File: src/rtl/rom_sequencer_pkg.sv
// Shared definitions for the ROM read sequencer: default geometry and FSM states.
// Latency: n/a (types and constants only).
// Backpressure: n/a.
package rom_sequencer_pkg;

    localparam int ROM_AW = 4;
    localparam int ROM_DW = 8;

    typedef enum logic [1:0] {
        ST_IDLE  = 2'd0,
        ST_READ  = 2'd1,
        ST_DRAIN = 2'd2
    } state_t;

endpackage

File: src/rtl/rom_sequencer_if.sv
// Bundle of control, ROM-side and output-stream signals of the ROM sequencer.
// Latency: n/a (wiring only).
// Backpressure: out_ready from the consumer stalls the output stream.
interface rom_sequencer_if
    import rom_sequencer_pkg::*;
#(
    parameter int AW = ROM_AW,
    parameter int DW = ROM_DW
);
    logic          start;
    logic [AW-1:0] first_addr;
    logic [AW-1:0] last_addr;
    logic          busy;
    logic          done;
    logic [AW-1:0] rom_addr;
    logic          rom_en;
    logic          rom_ce;
    logic [DW-1:0] rom_data;
    logic [DW-1:0] out_data;
    logic          out_valid;
    logic          out_ready;
    logic          out_last;

    // Sequencer side.
    modport master (
        input  start, first_addr, last_addr, rom_data, out_ready,
        output busy, done, rom_addr, rom_en, rom_ce, out_data, out_valid, out_last
    );

    // Requester / ROM / consumer side.
    modport slave (
        output start, first_addr, last_addr, rom_data, out_ready,
        input  busy, done, rom_addr, rom_en, rom_ce, out_data, out_valid, out_last
    );

endinterface

File: src/rtl/rom_addr_ctr.sv
// Loadable wrapping address counter; remembers the sweep's last address.
// Latency: addr updates one edge after load/inc; at_last is combinational on addr.
// Backpressure: holds whenever inc is low.
module rom_addr_ctr #(
    parameter int AW = 4
) (
    input  logic          clk,
    input  logic          rst,
    input  logic          load,
    input  logic [AW-1:0] load_val,
    input  logic [AW-1:0] last_val,
    input  logic          inc,
    output logic [AW-1:0] addr,
    output logic          at_last
);
    logic [AW-1:0] last_q;

    // Load start/end bounds together; otherwise step by one with natural wrap.
    always_ff @(posedge clk) begin
        if (rst) begin
            addr   <= '0;
            last_q <= '0;
        end else if (load) begin
            addr   <= load_val;
            last_q <= last_val;
        end else if (inc) begin
            addr   <= addr + AW'(1);
        end
    end

    assign at_last = (addr == last_q);

endmodule

File: src/rtl/rom_sequencer.sv
// Sweeps ROM addresses first..last (wrapping) and streams the words out.
// Latency: start -> first out_valid is 2 edges; 1 word/cycle when out_ready stays high.
// Backpressure: out_ready low freezes rom_addr and the output register, no bubbles.
module rom_sequencer
    import rom_sequencer_pkg::*;
#(
    parameter int AW = ROM_AW,
    parameter int DW = ROM_DW
) (
    input  logic            clk,
    input  logic            rst,
    rom_sequencer_if.master bus
);
    state_t        state;
    logic          busy_q;
    logic          done_q;
    logic          rom_en_q;
    logic          rom_ce_q;
    logic [DW-1:0] out_data_q;
    logic          out_valid_q;
    logic          out_last_q;

    logic [AW-1:0] addr;
    logic          at_last;
    logic          capture;
    logic          accept_last;
    logic          ctr_load;
    logic          ctr_inc;
    logic [AW-1:0] ld_first;
    logic [AW-1:0] ld_last;

    // Output register may take a new word when empty or being drained this cycle.
    assign capture     = !out_valid_q || bus.out_ready;
    assign accept_last = out_valid_q && bus.out_ready && out_last_q;

    rom_addr_ctr #(.AW(AW)) u_ctr (
        .clk      (clk),
        .rst      (rst),
        .load     (ctr_load),
        .load_val (ld_first),
        .last_val (ld_last),
        .inc      (ctr_inc),
        .addr     (addr),
        .at_last  (at_last)
    );

    // Counter control: latch bounds on start, advance on each non-final capture,
    // and park the address back at zero when the sweep completes.
    always_comb begin
        ctr_load = 1'b0;
        ctr_inc  = 1'b0;
        ld_first = '0;
        ld_last  = '0;
        case (state)
            ST_IDLE: begin
                if (bus.start) begin
                    ctr_load = 1'b1;
                    ld_first = bus.first_addr;
                    ld_last  = bus.last_addr;
                end
            end
            ST_READ:  ctr_inc  = capture && !at_last;
            ST_DRAIN: ctr_load = accept_last;
            default:  ;
        endcase
    end

    // Sweep FSM with registered status, ROM strobes and output stream register.
    always_ff @(posedge clk) begin
        if (rst) begin
            state       <= ST_IDLE;
            busy_q      <= 1'b0;
            done_q      <= 1'b0;
            rom_en_q    <= 1'b0;
            rom_ce_q    <= 1'b0;
            out_data_q  <= '0;
            out_valid_q <= 1'b0;
            out_last_q  <= 1'b0;
        end else begin
            done_q <= 1'b0;
            case (state)
                ST_IDLE: begin
                    if (bus.start) begin
                        busy_q   <= 1'b1;
                        rom_en_q <= 1'b1;
                        rom_ce_q <= 1'b1;
                        state    <= ST_READ;
                    end
                end
                ST_READ: begin
                    if (capture) begin
                        out_data_q  <= bus.rom_data;
                        out_valid_q <= 1'b1;
                        out_last_q  <= at_last;
                        if (at_last) begin
                            rom_en_q <= 1'b0;
                            state    <= ST_DRAIN;
                        end
                    end
                end
                ST_DRAIN: begin
                    if (accept_last) begin
                        out_valid_q <= 1'b0;
                        out_last_q  <= 1'b0;
                        done_q      <= 1'b1;
                        busy_q      <= 1'b0;
                        rom_ce_q    <= 1'b0;
                        state       <= ST_IDLE;
                    end
                end
                default: state <= ST_IDLE;
            endcase
        end
    end

    assign bus.busy      = busy_q;
    assign bus.done      = done_q;
    assign bus.rom_addr  = addr;
    assign bus.rom_en    = rom_en_q;
    assign bus.rom_ce    = rom_ce_q;
    assign bus.out_data  = out_data_q;
    assign bus.out_valid = out_valid_q;
    assign bus.out_last  = out_last_q;

endmodule

File: src/flat_wrapper.sv
// flat-port wrapper written by rule: the top's interface ports become plain ports
module rom_sequencer_flat import rom_sequencer_pkg::*;
#(
    parameter int AW = ROM_AW,
    parameter int DW = ROM_DW
)
  (clk, rst, bus_start, bus_first_addr, bus_last_addr, bus_rom_data, bus_out_ready, bus_busy, bus_done, bus_rom_addr, bus_rom_en, bus_rom_ce, bus_out_data, bus_out_valid, bus_out_last);
  rom_sequencer_if #(.AW(AW), .DW(DW)) bus_i ();
  input  logic clk;
  input  logic rst;
  input wire logic [$bits(bus_i.start)-1:0] bus_start;
  input wire logic [$bits(bus_i.first_addr)-1:0] bus_first_addr;
  input wire logic [$bits(bus_i.last_addr)-1:0] bus_last_addr;
  input wire logic [$bits(bus_i.rom_data)-1:0] bus_rom_data;
  input wire logic [$bits(bus_i.out_ready)-1:0] bus_out_ready;
  output wire logic [$bits(bus_i.busy)-1:0] bus_busy;
  output wire logic [$bits(bus_i.done)-1:0] bus_done;
  output wire logic [$bits(bus_i.rom_addr)-1:0] bus_rom_addr;
  output wire logic [$bits(bus_i.rom_en)-1:0] bus_rom_en;
  output wire logic [$bits(bus_i.rom_ce)-1:0] bus_rom_ce;
  output wire logic [$bits(bus_i.out_data)-1:0] bus_out_data;
  output wire logic [$bits(bus_i.out_valid)-1:0] bus_out_valid;
  output wire logic [$bits(bus_i.out_last)-1:0] bus_out_last;
  assign bus_i.start = bus_start;
  assign bus_i.first_addr = bus_first_addr;
  assign bus_i.last_addr = bus_last_addr;
  assign bus_i.rom_data = bus_rom_data;
  assign bus_i.out_ready = bus_out_ready;
  assign bus_busy = bus_i.busy;
  assign bus_done = bus_i.done;
  assign bus_rom_addr = bus_i.rom_addr;
  assign bus_rom_en = bus_i.rom_en;
  assign bus_rom_ce = bus_i.rom_ce;
  assign bus_out_data = bus_i.out_data;
  assign bus_out_valid = bus_i.out_valid;
  assign bus_out_last = bus_i.out_last;
  rom_sequencer #(.AW(AW), .DW(DW)) u_core (.clk(clk), .rst(rst), .bus(bus_i));
endmodule
File: config.mk
export PLATFORM = asap7
export DESIGN_NAME = rom_sequencer_flat
export DESIGN_NICKNAME = d
export VERILOG_FILES = /design/src/rtl/rom_sequencer_pkg.sv /design/src/rtl/rom_sequencer_if.sv /design/src/rtl/rom_addr_ctr.sv /design/src/rtl/rom_sequencer.sv /design/src/flat_wrapper.sv
export SDC_FILE = /design/constraint.sdc
export NUM_CORES = 1
export LEC_CHECK = 0
export ABC_AREA = 1
export BUFFER_PORTS_ARGS = -buffer_cell BUFx4_ASAP7_75t_R
export CORE_UTILIZATION = 40
export CORNER = BC
export CTS_CLUSTER_SIZE = 28
export DETAILED_ROUTE_END_ITERATION = 10
export PLACE_DENSITY = 0.67
export SLEW_MARGIN = 20
export SYNTH_ARGS = -nofsm -noshare
export SYNTH_HDL_FRONTEND = slang
export SYNTH_HIERARCHICAL = 1
export SYNTH_MINIMUM_KEEP_SIZE = 0
export SYNTH_SLANG_ARGS = --single-unit
File: constraint.sdc
# times in ps, capacitances in fF
create_clock -name clk -period 230 [get_ports clk]
set_input_delay 23 -clock clk [delete_from_list [all_inputs] [get_ports clk]]
set_output_delay 23 -clock clk [all_outputs]
set_load 1 [all_outputs]
Word-level counts from Yosys, hierarchy flattened
Cells that the tools add are included.
{"block": "word_totals", "output_inout_bits": 18, "in_bits": 20, "elab_cells": 60, "regBits": 23}
{"block": "classes", "n_eq_ne": 7, "n_mux": 25, "n_addsub": 1, "bitwise_logic": 1, "n_reduce_logical": 17}
{"op": "2-to-1 mux 4 bit", "n": 6}
{"op": "case mux 1 bit (2 select lines)", "n": 5}
{"op": "2-to-1 mux 1 bit", "n": 9}
{"op": "2-to-1 mux 2 bit", "n": 4}
{"op": "AND reduction 4 bit", "n": 2}
{"op": "nonzero test 2 bit", "n": 4}
{"op": "inequality test 2 x 1 -> 1 bit, second input constant", "n": 3}
{"op": "case mux 2 bit (3 select lines)", "n": 1}
{"op": "AND reduction 3 bit", "n": 2}
{"op": "adder 4 x 1 -> 4 bit, second input constant", "n": 1}
{"op": "equality test 4 bit", "n": 1}
{"op": "logical AND 1 bit", "n": 3}
{"op": "equality test 2 x 1 -> 1 bit, second input constant", "n": 1}
{"op": "equality test 2 bit, second input constant", "n": 1}
{"op": "zero test 1 bit", "n": 2}
{"op": "zero test 2 bit", "n": 1}
{"op": "inequality test 2 bit, second input constant", "n": 1}
{"op": "AND reduction 2 bit", "n": 1}
{"op": "OR reduction 2 bit", "n": 1}
{"op": "logical OR 1 bit", "n": 1}
{"op": "inverter 1 bit", "n": 1}

Logic depth before layout (Yosys ltp)
Gate-level depths: netlist of run 1.
{"block": "logic_depth", "ltp_word": 6, "mapped_depth": 9, "depth_no_buf": 9}

Cells and area by module
Netlist of run 1, hierarchy kept.
{"module": "rom_sequencer", "area_each_um2": 12.218, "instances": 1, "cells_per_inst": 94, "seq_area_each_um2": 4.374}
{"module": "rom_addr_ctr", "area_each_um2": 6.721, "instances": 1, "cells_per_inst": 48, "seq_area_each_um2": 2.333}

Worst setup path after synthesis of run 1
OpenSTA, ideal clock, no wires.
{"block": "synth_timing", "kind": "register to register", "from": "reg u_core.state[0]", "to": "reg u_core.u_ctr.addr[1]", "arrival_ps": 189.7, "path_buffers": 0, "path_stages_with_launch": 9, "required_ps": 215.0, "slack_ps": 25.2, "synth_period_minus_slack_ps": 204.8, "setup_ps": 15.0, "cell_sequence": "DFFHQNx1 > AND3x1 > INVx1 > NAND2x1 > INVx4 > NAND2x1 > INVx1 > AOI21x1 > OA21x2"}
{"block": "synth_between", "elab_chain_len": 3, "word_cells_on_any_way": 8, "cone_classes": "eq/ne (2); mux (4); reduce/logical (2)"}
{"element": "from (decl)", "line_no": "rom_sequencer.sv:14", "source": "state_t state;"}
{"element": "from (signal assigned)", "line_no": "rom_sequencer.sv:71", "source": "state <= ST_IDLE;"}
{"element": "from (signal assigned)", "line_no": "rom_sequencer.sv:87", "source": "state <= ST_READ;"}
{"element": "from (signal assigned)", "line_no": "rom_sequencer.sv:97", "source": "state <= ST_DRAIN;"}
{"element": "equality test 2 bit or zero test 2 bit (tied branches)", "line_no": "rom_sequencer.sv:54", "source": "case (state)"}
{"element": "case mux 1 bit (2 select lines) (*)", "line_no": "rom_sequencer.sv:54"}
{"element": "via u_core.ctr_load", "line_no": "rom_sequencer.sv:27", "source": "logic ctr_load;"}
{"element": "2-to-1 mux 4 bit or nonzero test 2 bit (tied branches)"}
{"element": "to (signal assigned)", "line_no": "rom_addr_ctr.sv:24", "source": "addr <= load_val;"}
{"element": "to (signal assigned)", "line_no": "rom_addr_ctr.sv:27", "source": "addr <= addr + AW'(1);"}
{"element": "to (decl)", "line_no": "rom_addr_ctr.sv:13", "source": "output logic [AW-1:0] addr,"}
Mark *: on every way through the listed nets, which the timed path passes. The rest lies on a longest branch.
A chain may end at the register's enable or synchronous reset.

Final worst setup path of run 1
{"block": "layout_timing", "from": "reg u_core.out_valid_q, in the netlist u_core/bus.out_valid", "to": "reg u_core.u_ctr.addr[3]"}
{"block": "layout_between", "word_cells_on_any_way": 9, "cone_classes": "mux (3); reduce/logical (6)"}
{"element": "from (decl)", "line_no": "rom_sequencer.sv:20", "source": "logic out_valid_q;"}
{"element": "from (signal assigned)", "line_no": "rom_sequencer.sv:77", "source": "out_valid_q <= 1'b0;"}
{"element": "from (signal assigned)", "line_no": "rom_sequencer.sv:93", "source": "out_valid_q <= 1'b1;"}
{"element": "from (signal assigned)", "line_no": "rom_sequencer.sv:103", "source": "out_valid_q <= 1'b0;"}
{"element": "logical AND 1 bit (*) (2 in series)", "line_no": "rom_sequencer.sv:34", "source": "assign accept_last = out_valid_q && bus.out_ready && out_last_q;"}
{"element": "case mux 1 bit (2 select lines) (*)", "line_no": "rom_sequencer.sv:54"}
{"element": "via u_core.ctr_load", "line_no": "rom_sequencer.sv:27"}
{"element": "2-to-1 mux 4 bit or nonzero test 2 bit (tied branches)"}
Marks and branches as above.

==> results of run 1 <==
area by class of cell:
class | count | area share [%]
Clock buffer | 4 | 1.87
Inverter | 25 | 5.18
Multi-Input combinational cell | 90 | 42.6
Sequential cell | 23 | 27.7
Tap cell | 50 | 6.02
Timing Repair Buffer | 40 | 16.7
cell usage in the layout, fill, tap and decap left out, drive strengths merged:
cell and instances:
AND2 8, AND3 1, AND4 1, AO21 9
AOI21 11, AOI22 1, AOI221 1, BUF 44
DFFHQN 23, INV 25, NAND2 19, NAND3 2
NOR2 23, OA21 1, OA211 4, OAI21 3
OR4 1, XNOR2 4, XOR2 1
per-stage QoR:
stage,power [mW],util [%],worst slack (ps),hold WS (ps)
2_1_floorplan,0.360,-,25.2,17.7
3_3_place_gp,0.405,51.7,24.4,43.9
3_5_place_dp,0.407,51.7,22.3,44.3
4_1_cts,0.497,52.7,20.5,3.87
5_1_grt,0.509,52.7,11.9,3.27
6_report,0.492,52.7,21.6,4.71
per-layer routing:
metal / wire [µm] / vias to the layer above
M7: 0 / -
M6: 0 / 0
M5: 20 / 0
M4: 17 / 25
M3: 141 / 50
M2: 114 / 607
M1: - / 518
how the worst max path moves through the flow:
stage                                            startpoint  depth (start not counted)                           endpoint  slack [ps]
after global routing      u_core/bus.out_valid$_SDFFE_PP0P_                          8  u_core/u_ctr/addr[3]$_SDFFE_PP0P_          12
after detailed placement       u_core/state[0]$_SDFFE_PP0P_                          9  u_core/u_ctr/addr[1]$_SDFFE_PP0P_          22
after CTS                 u_core/bus.out_valid$_SDFFE_PP0P_                          8  u_core/u_ctr/addr[3]$_SDFFE_PP0P_          21
final                     u_core/bus.out_valid$_SDFFE_PP0P_                          8  u_core/u_ctr/addr[3]$_SDFFE_PP0P_          22
after floorplan                u_core/state[0]$_SDFFE_PP0P_                          8  u_core/u_ctr/addr[1]$_SDFFE_PP0P_          25
after global placement         u_core/state[0]$_SDFFE_PP0P_                          9  u_core/u_ctr/addr[1]$_SDFFE_PP0P_          24
cell families after synthesis:
group,synth area share (%)
AND/OR/NAND/NOR,32.5
AO/OA/AOI/OAI,17.6
buffers and inverters,10.2
flip-flops,35.4
XOR/XNOR,4.31
worst register-to-register path, stage delays in order, from the launching register on:
cell and delay [ps]:
DFFHQNx1_ASAP7_75t_R 53, NOR2x1_ASAP7_75t_R 20, NAND3x1_ASAP7_75t_R 31, NAND2x1_ASAP7_75t_R 30
INVx4_ASAP7_75t_R 22, NAND2x1_ASAP7_75t_R 14, AOI21x1_ASAP7_75t_R 12, NAND2x1_ASAP7_75t_R 8
AOI21x1_ASAP7_75t_R 9
where the power goes:
group	internal [mW]	switching [mW]
registers	0.186	0.0183
clock network	0.0473	0.0454
logic	0.0958	0.0996
total	0.329	0.163
state kept, by name (all words and copies together) (netlist names):
signal / flops
u_core/bus.rom_en: 1
u_core/u_ctr/addr: 4
u_core/bus.out_valid: 1
u_core/state: 2
u_core/bus.out_data: 8
u_core/bus.out_last: 1
u_core/u_ctr/last_q: 4
u_core/bus.done: 1
u_core/bus.rom_ce: 1
==> out/metrics.yaml, run 1 <==
critical_path:
  worst-setup-path-type: "reg2reg"
  timing.critical_path.buf_inv: 1
  critical_path.reg2reg.endpoint: "u_core/u_ctr/addr[3]$_SDFFE_PP0P_"
  cp_data_required_time_ps: 255
  crit_path_max_incr_delay_ps: 53
  slowest_stage: "DFFHQNx1_ASAP7_75t_R"
  worstSetupStartpointType: "flop"
  worst-path-max-fanout: 12
  rr_worst_depth: 8
  reg2reg_setup_slack_ps: 22
  cp_top_family: "simple AND/OR/NAND/NOR gates"
  crit-reg2reg-launch: "u_core/bus.out_valid$_SDFFE_PP0P_"
  worst-endpoint-arrival_ps: 234
  crit_chain: "NOR2x1 -> NAND3x1 -> NAND2x1 -> INVx4 -> NAND2x1 -> AOI21x1 -> NAND2x1 -> AOI21x1"
  timing.critical_path.mode_cell: "NAND2x1_ASAP7_75t_R"
  critPathCaptureType: "flop"
synthesis:
  synth.area.top_cells: "DFFHQNx1_ASAP7_75t_R 35%, NOR2x2_ASAP7_75t_R 14%, NAND2x1_ASAP7_75t_R 7.9%"
  synth_seq_cells: 23
  yosysMostFrequentCell: "DFFHQNx1_ASAP7_75t_R"
  seq_area_frac_synth_pct: 35.4
  postSynth.asyncResetShare_pct: 0
  synth_top_cell_area_share_pct: 35.4
  synth_cells: 142
  synth_commonest_cells: "23 x DFFHQNx1_ASAP7_75t_R, 19 x INVx1_ASAP7_75t_R, 18 x NOR2x2_ASAP7_75t_R, 17 x NAND2x1_ASAP7_75t_R, 11 x AOI21x1_ASAP7_75t_R"
  synth_top_flop_cell: "DFFHQNx1_ASAP7_75t_R"
  yosys_warnings: 34
  netlist_area_um2: 18.9
  synthesis.area_per_instance_um2: 0.133
  synthesis.nets: 162
  synth_largest_area_cell: "DFFHQNx1_ASAP7_75t_R"
  cell_variety_after_synth: 25
placement:
  placedInstanceArea_um2: 23.8
  io_buffer_count: 37
  hpwl_um: 253
  globalplace.congestion: 0.487
  numPlacedInstances: 228
die:
  fp.dieW_um: 8.88
  dieArea_um2: 78.9
  die-height_um: 8.88
  initial_utilization_pct: 41.2
  core_region_area_um2: 45.9
  rows: 25
  boundaryPins: 38
cells_and_area:
  layout.cell_area.non_filler_um2: 24.2
  ant_diodes: 0
  multi_input_area_um2: 10.3
  instances_no_fill: 232
  area.sequential_um2: 6.71
  drive_gt1_share_pct: 47.8
  num-fill-cells: 244
  num-nets-final: 203
  syn2layout_area_growth_pct: 27.9
power_and_ir_drop:
  ir_drop_uv: 4670
  power.static_leakage_nw: 14.6
  power-per-cell-area_nw_per_um2: 20300
sta:
  timing.fmax_mhz: 4800
  rsz0062_at_grt: "no"
  worst-slew-pin-transition_ps: 63.8
  totalNegativeSetupSlack_ps: 0
  fin_worst_skew_ps: 2.69
  final-hold-violation-count: 0
  post_route_clock_period_utilization_pct: 90.6
  slew_viol_final: 0
  setup_violations: 0
  finalWorstPathRequiredPeriod_ps: 208
  timing.slew.headroom_pct: 80.1
drt:
  drt_first_iter_violations: 3
  detailroute.via_count: 1200
  drc: 0
  iteration_count_of_the_initial_detailed_routing_pass: 2
  route.final.wire_length_um: 294
  via_per_inst: 5.17
  antenna_violating_nets_post_route: 0
  detail_route.wl_per_cell_um: 1.27
global_routing:
  maximum_number_of_pins_on_one_net_before_global_route_repair: 19
  globalRoutem2Util_pct: 10.7
  top_usage_layer: "M2"
  gr-usage-m3_pct: 10.2
  grt_pass1_vias: 1263
  global_route.overflow_total: 0
  grtUsageTotal_pct: 5.19
  grt_first_pass_wirelength_um: 523
  gr-usage-m4_pct: 1.85
hold_path:
  hold_depth: 3
  worstHoldEndpoint: "u_core/bus.out_data[1]$_SDFFE_PP0P_"
  worstHoldPathType: "in2reg"
  worst_hold_path_startpoint: "bus_rom_data[1]"
flow_run:
  maxCapViolations: 0
clock_tree:
  cts.sinks: 23
  clock_latency_reported_for_the_late_side_of_the_worst_skew_pair_ps: 35
  clk_root_buffer_cell: "BUFx2_ASAP7_75t_R"
  post_cts_resize_count: 0
  tritoncts.num_buffers: 3
  cts_post_setup_buffers_inserted: 0
  ctsLongestPathBuffers: 2
  cts.clk_slew.worst_paths_ps: 28
  holdBufCountCts: 0
  tritoncts: "built"
  htree_levels: 1
status:
  run_status: "finished, final reports clean"
Power figures use the tool's default switching activity.
==> run 2: changes to the inputs <==
- GPL_TIMING_DRIVEN: not set -> 0
==> run 2 against run 1 <==
Critical endpoint is now u_core/u_ctr/addr[1]$_SDFFE_PP0P_; sequential power barely moved; core utilization rose by 1.2 points; non-clock buffer count rose by 2; worst hold slack got worse by 1.3 ps; largest power group unchanged; critical path type unchanged; design area rose by 2.2%; first-iteration DRC count rose to 3.7 times the previous value; combinational power rose by 4%; critical path depth did not move; register-to-register slack got worse by 2 ps.
==> out/metrics.yaml, run 2 (synthesis results as in run 1) <==
status:
  run_status: "finished, final reports clean"
die:
  rows: 25  # unchanged
  core_region_area_um2: 45.9  # unchanged
  dieArea_um2: 78.9  # unchanged
  initial_utilization_pct: 41.2  # unchanged
  boundaryPins: 38  # unchanged
  die-height_um: 8.88  # unchanged
  fp.dieW_um: 8.88  # unchanged
cells_and_area:
  num-nets-final: 205  # +0.99%
  multi_input_area_um2: 10.4  # +0.57%
  layout_common_cells: "37 x BUFx4_ASAP7_75t_R, 23 x DFFHQNx1_ASAP7_75t_R, 19 x INVx1_ASAP7_75t_R"
  syn2layout_area_growth_pct: 30.7
  drive_gt1_share_pct: 48.9  # +1.1 points
  layout.cell_area.non_filler_um2: 24.8  # +2.2%
  num-fill-cells: 251  # +2.9%
  layout.cells.most_common: "BUFx4_ASAP7_75t_R"
  area.sequential_um2: 6.71  # unchanged
  ant_diodes: 0  # unchanged
  number_of_flip_flops_under_the_largest_register_name: 8  # unchanged
global_routing:
  maximum_number_of_pins_on_one_net_before_global_route_repair: 14  # -5
  grt_pass1_vias: 1308  # +3.6%
  global_route.overflow_total: 0  # unchanged
  grt_first_pass_wirelength_um: 529  # +1.1%
  grtUsageTotal_pct: 5.29  # +0.099 points
sta:
  setup_violations: 0  # unchanged
  timing.fmax_mhz: 4750  # -0.97%
  post_route_clock_period_utilization_pct: 91.5  # +0.89 points
  timing.slew.headroom_pct: 82.3  # +2.3 points
  totalNegativeSetupSlack_ps: 0  # unchanged
  post-route-worst-setup-slack_ps: 19.5  # -2.04 ps
  final-hold-violation-count: 0  # unchanged
  fin_worst_skew_ps: 2.72  # +0.0268 ps
  worst-slew-pin-transition_ps: 56.6  # -7.22 ps
  holdWs_ps: 3.42  # -1.29 ps
  slew_viol_final: 0  # unchanged
  rsz0062_at_grt: "no"
  finalWorstPathRequiredPeriod_ps: 210  # +2.04 ps
drt:
  detail_route.wl_per_cell_um: 1.30  # +2.9%
  via_per_inst: 5.18  # +0.14%
  detailroute.via_count: 1212  # +1.0%
  drt_first_iter_violations: 11  # +8
  iteration_count_of_the_initial_detailed_routing_pass: 2  # unchanged
  drc: 0  # unchanged
  antenna_violating_nets_post_route: 0  # unchanged
  route.final.wire_length_um: 305  # +3.7%
clock_tree:
  clock_latency_reported_for_the_late_side_of_the_worst_skew_pair_ps: 36  # about the same
  clk_root_buffer_cell: "BUFx2_ASAP7_75t_R"
  cts.clk_slew.worst_paths_ps: 30  # +2 ps
  tritoncts: "built"
  htree_levels: 1  # unchanged
  tritoncts.num_buffers: 3  # unchanged
  cts.sinks: 23  # unchanged
  ctsLongestPathBuffers: 2  # unchanged
power_and_ir_drop:
  power.static_leakage_nw: 15.2  # +4.4%
  power-per-cell-area_nw_per_um2: 20400  # +0.17%
  power.total_mw: 0.504  # +2.4%
  ir_drop_uv: 4020  # -14%
critical_path:
  reg2reg_setup_slack_ps: 20  # -2 ps
  rr_worst_depth: 8  # unchanged
  cp_num_cells: 8  # unchanged
  crit_chain: "AND3x1 -> INVx1 -> NAND2x2 -> INVx4 -> NAND2x1 -> INVx1 -> AOI21x1 -> OA21x2"
  timing.critical_path.mode_cell: "INVx1_ASAP7_75t_R"
  critPathLaunch: "u_core/state[0]$_SDFFE_PP0P_"
  timing.critical_path.buf_inv: 3  # +2
  worstSetupStartpointType: "flop"
  crit-reg2reg-launch: "u_core/state[0]$_SDFFE_PP0P_"
  crit_path_max_incr_delay_ps: 50  # -3 ps
  worst-path-max-fanout: 9  # -3
  worst-endpoint-arrival_ps: 241  # +8 ps
  slowest_stage: "DFFHQNx1_ASAP7_75t_R"
  cp_data_required_time_ps: 261  # +6 ps
  critPathCaptureType: "flop"
  cp_top_family: "simple AND/OR/NAND/NOR gates"
  worst-setup-path-type: "reg2reg"
  critPathCapture: "u_core/u_ctr/addr[1]$_SDFFE_PP0P_"
  critical_path.reg2reg.endpoint: "u_core/u_ctr/addr[1]$_SDFFE_PP0P_"
placement:
  dp_worst_setup_slack_ps: 7.58  # -14.8 ps
  globalplace.congestion: 0.487  # about the same
  hpwl_um: 253  # -0.12%
  placedInstanceArea_um2: 24.2  # +1.7%
  io_buffer_count: 37  # unchanged
flow_run:
  maxCapViolations: 0  # unchanged
hold_path:
  worstHoldPathType: "in2reg"
## run 2: worst min-delay path by stage
stage                               start                                   to  slack [ps]  cells after the start
after floorplan                       rst    u_core/u_ctr/addr[3]$_SDFFE_PP0P_          18                      1
after global placement                rst    u_core/u_ctr/addr[3]$_SDFFE_PP0P_          41                      2
after detailed placement              rst    u_core/u_ctr/addr[3]$_SDFFE_PP0P_          41                      2
after CTS                 bus_rom_data[0]  u_core/bus.out_data[0]$_SDFFE_PP0P_           3                      3
after global routing      bus_rom_data[1]  u_core/bus.out_data[1]$_SDFFE_PP0P_           2                      3
final                     bus_rom_data[0]  u_core/bus.out_data[0]$_SDFFE_PP0P_           3                      3
## run 2: tightest hold or removal path: stages
cell and delay (ps):
BUFx4_ASAP7_75t_R 16, NOR2x2_ASAP7_75t_R 8, NOR2x2_ASAP7_75t_R 7
## run 2: cell type report
type | instances | area share (%)
flip-flops and latches | 23 | 27.1
repair buffers | 38 | 15.5
multi-input cells | 90 | 41.9
clock buffers | 4 | 1.83
inverters | 25 | 5.06
plain buffers | 4 | 2.71
well taps | 50 | 5.89
## run 2: per-layer routing
metal / vias up / share of wire (%) / wire [µm] / track usage, %
M5: 0 / 6.6 / 20 / 2.93
M4: 28 / 5.2 / 16 / 1.48
M6: 0 / 0 / 0 / 0
M1: 523 / - / - / -
M7: - / 0 / 0 / 0
M3: 49 / 49 / 149 / 10.1
M2: 612 / 39 / 118 / 11.4
## run 2: through the flow
step	util [%]	std cells
global route	53.9	234
finish	53.9	234
CTS	53.8	234
detailed placement	52.6	229
floorplan	-	142
global placement	52.6	229
## run 2: report_power, final
group	leakage (nW)	switching, mW	internal, mW
sequential	3.73	0.0203	0.186
combinational	11.1	0.0996	0.103
clock	0.359	0.0479	0.0474
## run 2: what timing repair did
action                                  CTS  global route
gates resized for setup                   0             1
hold buffers                              1             0
endpoints found under the setup margin    0             1
endpoints found under the hold margin     1             0
setup buffers                             0             0
==> run 3: changes to the inputs <==
- ABC_AREA: 1 -> not set
- PLACE_DENSITY: 0.67 -> 0.68
==> run 3 against run 2 <==
Cell count shrank 3.0%; design area shrank 6.7%; global-route usage grew 0.41 points; register-to-register slack gained 9 ps; sequential share of layout area grew 1.9 points; first-iteration DRC count grew to 2.7 times the previous value; critical path depth shrank 1; count of clock-buffer cells in the layout is the same; routed wire length grew 8.2%; non-clock buffer count grew 3; critical endpoint is now u_core/u_ctr/addr[3]$_SDFFE_PP0P_.
==> out/metrics.yaml, run 3 <==
synthesis:
  synth_comb_area_leader: "simple AND/OR/NAND/NOR gates"
  synthAdderAreaFrac_pct: 0  # unchanged
  synth_simple_gate_area_share_pct: 25.9  # -6.6 points
  yosys_warnings: 34  # unchanged
  synth_seq_cells: 23  # unchanged
  synth_compound_gate_area_share_pct: 19.9  # +2.2 points
  synth.area.top_cells: "DFFHQNx1_ASAP7_75t_R 39%, OA211x2_ASAP7_75t_R 9.4%, AND2x2_ASAP7_75t_R 7.0%"
  synthesis.area_per_instance_um2: 0.127  # -4.8%
  netlist_area_um2: 17.4  # -8.2%
  postSynth.asyncResetShare_pct: 0  # unchanged
  seq_area_frac_synth_pct: 38.6  # +3.1 points
  synth_commonest_cells: "23 x DFFHQNx1_ASAP7_75t_R, 21 x INVx1_ASAP7_75t_R, 14 x AND2x2_ASAP7_75t_R, 14 x OA211x2_ASAP7_75t_R"
  yosysMostFrequentCell: "DFFHQNx1_ASAP7_75t_R"
  cell_variety_after_synth: 29  # +16%
  synth_top_cell_area_share_pct: 38.6  # +3.1 points
  synth_cells: 137  # -3.5%
  synth_largest_area_cell: "DFFHQNx1_ASAP7_75t_R"
  synthesis.nets: 157  # -3.1%
  post_synth_xor_area_fraction_pct: 4.61  # +0.30 points
  synth_top_flop_cell: "DFFHQNx1_ASAP7_75t_R"
hold_path:
  worstHoldPathType: "in2reg"
cells_and_area:
  num-nets-final: 200  # -2.4%
  ant_diodes: 0  # unchanged
  layout_common_cells: "37 x BUFx4_ASAP7_75t_R, 23 x DFFHQNx1_ASAP7_75t_R, 21 x INVx1_ASAP7_75t_R"
  drive_gt1_share_pct: 58.1  # +9.2 points
  layout.cells.most_common: "BUFx4_ASAP7_75t_R"
  postLayoutCoreUtil_pct: 54.5  # +0.64 points
  syn2layout_area_growth_pct: 32.8
  number_of_flip_flops_under_the_largest_register_name: 8  # unchanged
  layout.cell_area.non_filler_um2: 23.1  # -6.7%
power_and_ir_drop:
  p_comb_share_pct: 40.2  # about the same
  power_switching_mw: 0.149  # -11%
  power_switching_share_pct: 29.4  # -3.9 points
  internal_power_mw: 0.359  # +6.8%
  share_clk_of_total_power_pct: 18.9  # about the same
  ir_drop_uv: 3520  # -12%
  power-per-cell-area_nw_per_um2: 22000  # +8.1%
  power.share.sequential_pct: 41.0  # about the same
  power.static_leakage_nw: 15.3  # +0.45%
critical_path:
  worst-path-max-fanout: 6  # -3
  critPathCaptureType: "flop"
  worst-setup-path-type: "reg2reg"
  cp_top_family: "simple AND/OR/NAND/NOR gates"
  crit_chain: "BUFx6f -> XNOR2x2 -> AND4x1 -> NOR2x1 -> INVx1 -> OA31x2 -> AO221x2"
  crit_path_max_incr_delay_ps: 43  # -8 ps
  cp_data_required_time_ps: 260  # about the same
  worst-endpoint-arrival_ps: 231  # -10 ps
  worstSetupStartpointType: "flop"
  timing.critical_path.buf_inv: 2  # -1
  slowest_stage: "DFFHQNx1_ASAP7_75t_R"
sta:
  worst-slew-pin-transition_ps: 40.3  # -16.3 ps
  fin_worst_skew_ps: 4.35  # +1.64 ps
  rsz0062_at_grt: "no"
  post_route_clock_period_utilization_pct: 87.8  # -3.7 points
  totalNegativeSetupSlack_ps: 0  # unchanged
  finalWorstPathRequiredPeriod_ps: 202  # -8.61 ps
  holdWs_ps: 8.85  # +5.42 ps
  timing.fmax_mhz: 4950  # +4.3%
  timing.slew.headroom_pct: 87.4  # +5.1 points
  slew_viol_final: 0  # unchanged
  setup_violations: 0  # unchanged
  final-hold-violation-count: 0  # unchanged
placement:
  placedInstanceArea_um2: 22.6  # -6.6%
  io_buffer_count: 37  # unchanged
  hpwl_um: 269  # +6.4%
  globalplace.congestion: 0.500  # +2.8%
clock_tree:
  htree_levels: 1  # unchanged
  cts.sinks: 23  # unchanged
  clock_latency_reported_for_the_late_side_of_the_worst_skew_pair_ps: 37  # about the same
  clk_root_buffer_cell: "BUFx2_ASAP7_75t_R"
  cts.clk_slew.worst_paths_ps: 32  # +3 ps
  ctsLongestPathBuffers: 2  # unchanged
  tritoncts.num_buffers: 3  # unchanged
  tritoncts: "built"
flow_run:
  maxCapViolations: 0  # unchanged
global_routing:
  grt_first_pass_wirelength_um: 544  # +2.8%
  grt_pass1_vias: 1268  # -3.1%
  maximum_number_of_pins_on_one_net_before_global_route_repair: 14  # unchanged
  grtUsageTotal_pct: 5.71  # +0.41 points
  global_route.overflow_total: 0  # unchanged
status:
  run_status: "finished, final reports clean"
drt:
  total_routed_wire_length_on_the_m2_layer_um: 128  # +8.5%
  iteration_count_of_the_initial_detailed_routing_pass: 3  # +1
  drc: 0  # unchanged
  dr_wl_m3_um: 156  # +4.7%
  drt_first_iter_violations: 30  # +19
  detail_route.wl_per_cell_um: 1.45  # +12%
  wl_m4_um: 20  # +25%
  antenna_violating_nets_post_route: 0  # unchanged
  detailroute.via_count: 1255  # +3.5%
  route.final.wire_length_um: 330  # +8.2%
  via_per_inst: 5.53  # +6.7%
die:
  boundaryPins: 38  # unchanged
  initial_utilization_pct: 41.1  # -0.16 points
  fp.dieW_um: 8.59  # -3.2%
  die-height_um: 8.59  # -3.2%
  dieArea_um2: 73.9  # -6.4%
  rows: 24  # -4.0%
  core_region_area_um2: 42.3  # -7.8%
==> run 3: cell count changes after synthesis, moves of 3 or more <==
cell | previous run | this run
AOI21x1_ASAP7_75t_R | 11 | 1
OA211x2_ASAP7_75t_R | 4 | 14
NAND2x1_ASAP7_75t_R | 17 | 8
AND3x1_ASAP7_75t_R | 1 | 4
BUFx6f_ASAP7_75t_R | 0 | 3
OR3x1_ASAP7_75t_R | 0 | 3
AND2x2_ASAP7_75t_R | 8 | 14
OR2x2_ASAP7_75t_R | 0 | 8
OAI21x1_ASAP7_75t_R | 3 | 0
AO21x1_ASAP7_75t_R | 9 | 3
NOR2x2_ASAP7_75t_R | 18 | 1
==> run 3: power groups by stage <==
stage,registers (mW),logic [mW],clock network (mW)
2_1_floorplan,0.212,0.148,0
3_3_place_gp,0.214,0.202,0
3_5_place_dp,0.215,0.205,0
4_1_cts,0.208,0.206,0.0961
5_1_grt,0.210,0.213,0.0998
6_report,0.208,0.204,0.0959
==> run 3: cells by family after synthesis <==
family,Yosys count
compound gates,28
xor+xnor,5
buf+inv,32
flops,23
simple gates,49
==> run 3: repair_timing <==
| action | in CTS | in global routing |
|---|---|---|
| gates resized for setup | 0 | 0 |
| endpoints found under the hold margin | 1 | 0 |
| hold buffers | 1 | 0 |
| setup buffers | 0 | 0 |
==> run 3: worst paths after layout <==
check	start	endpoint	slack, ps	cells past startpoint
setup / recovery	u_core/u_ctr/addr[0]$_SDFFE_PP0P_	u_core/u_ctr/addr[3]$_SDFFE_PP0P_	28	7
hold / removal	bus_rom_data[7]	u_core/bus.out_data[7]$_SDFFE_PP0P_	9	2
hold reg to reg	u_core/state[1]$_SDFFE_PP0P_	u_core/state[0]$_SDFFE_PP0P_	51	1
setup reg to reg	u_core/u_ctr/addr[0]$_SDFFE_PP0P_	u_core/u_ctr/addr[3]$_SDFFE_PP0P_	28	7
==> run 3: cell type report <==
class | instances | area [µm²]
fillers | 247 | 19.2
multi-input cells | 82 | 8.76
flip-flops and latches | 23 | 6.71
repair buffers | 38 | 3.85
well taps | 48 | 1.40
inverters | 25 | 1.18
plain buffers | 7 | 0.744
clock buffers | 4 | 0.452
==> run 3: per-layer routing <==
layer	share of wire, %	vias up	GRT usage, %
M1	-	530	-
M6	0	0	0
M5	7.6	0	3.62
M4	6.1	23	1.48
M3	47	63	11.1
M7	0	-	0
M2	39	639	11.7
==> run 3: metrics by stage <==
step / power, mW / std cells / setup slack [ps]
after floorplan: 0.360 / 137 / 35.4
after CTS: 0.510 / 227 / 27.2
after global placement: 0.415 / 222 / 26.1
final: 0.508 / 227 / 28.2
after detailed placement: 0.419 / 222 / 24.4
after global routing: 0.523 / 227 / 21.2
==> run 3: worst register-to-register path, stage delays in order, from the launching register on <==
cell and delay (ps):
DFFHQNx1_ASAP7_75t_R 43, BUFx6f_ASAP7_75t_R 17, XNOR2x2_ASAP7_75t_R 22, AND4x1_ASAP7_75t_R 34, NOR2x1_ASAP7_75t_R 25, INVx1_ASAP7_75t_R 18, OA31x2_ASAP7_75t_R 23, AO221x2_ASAP7_75t_R 15
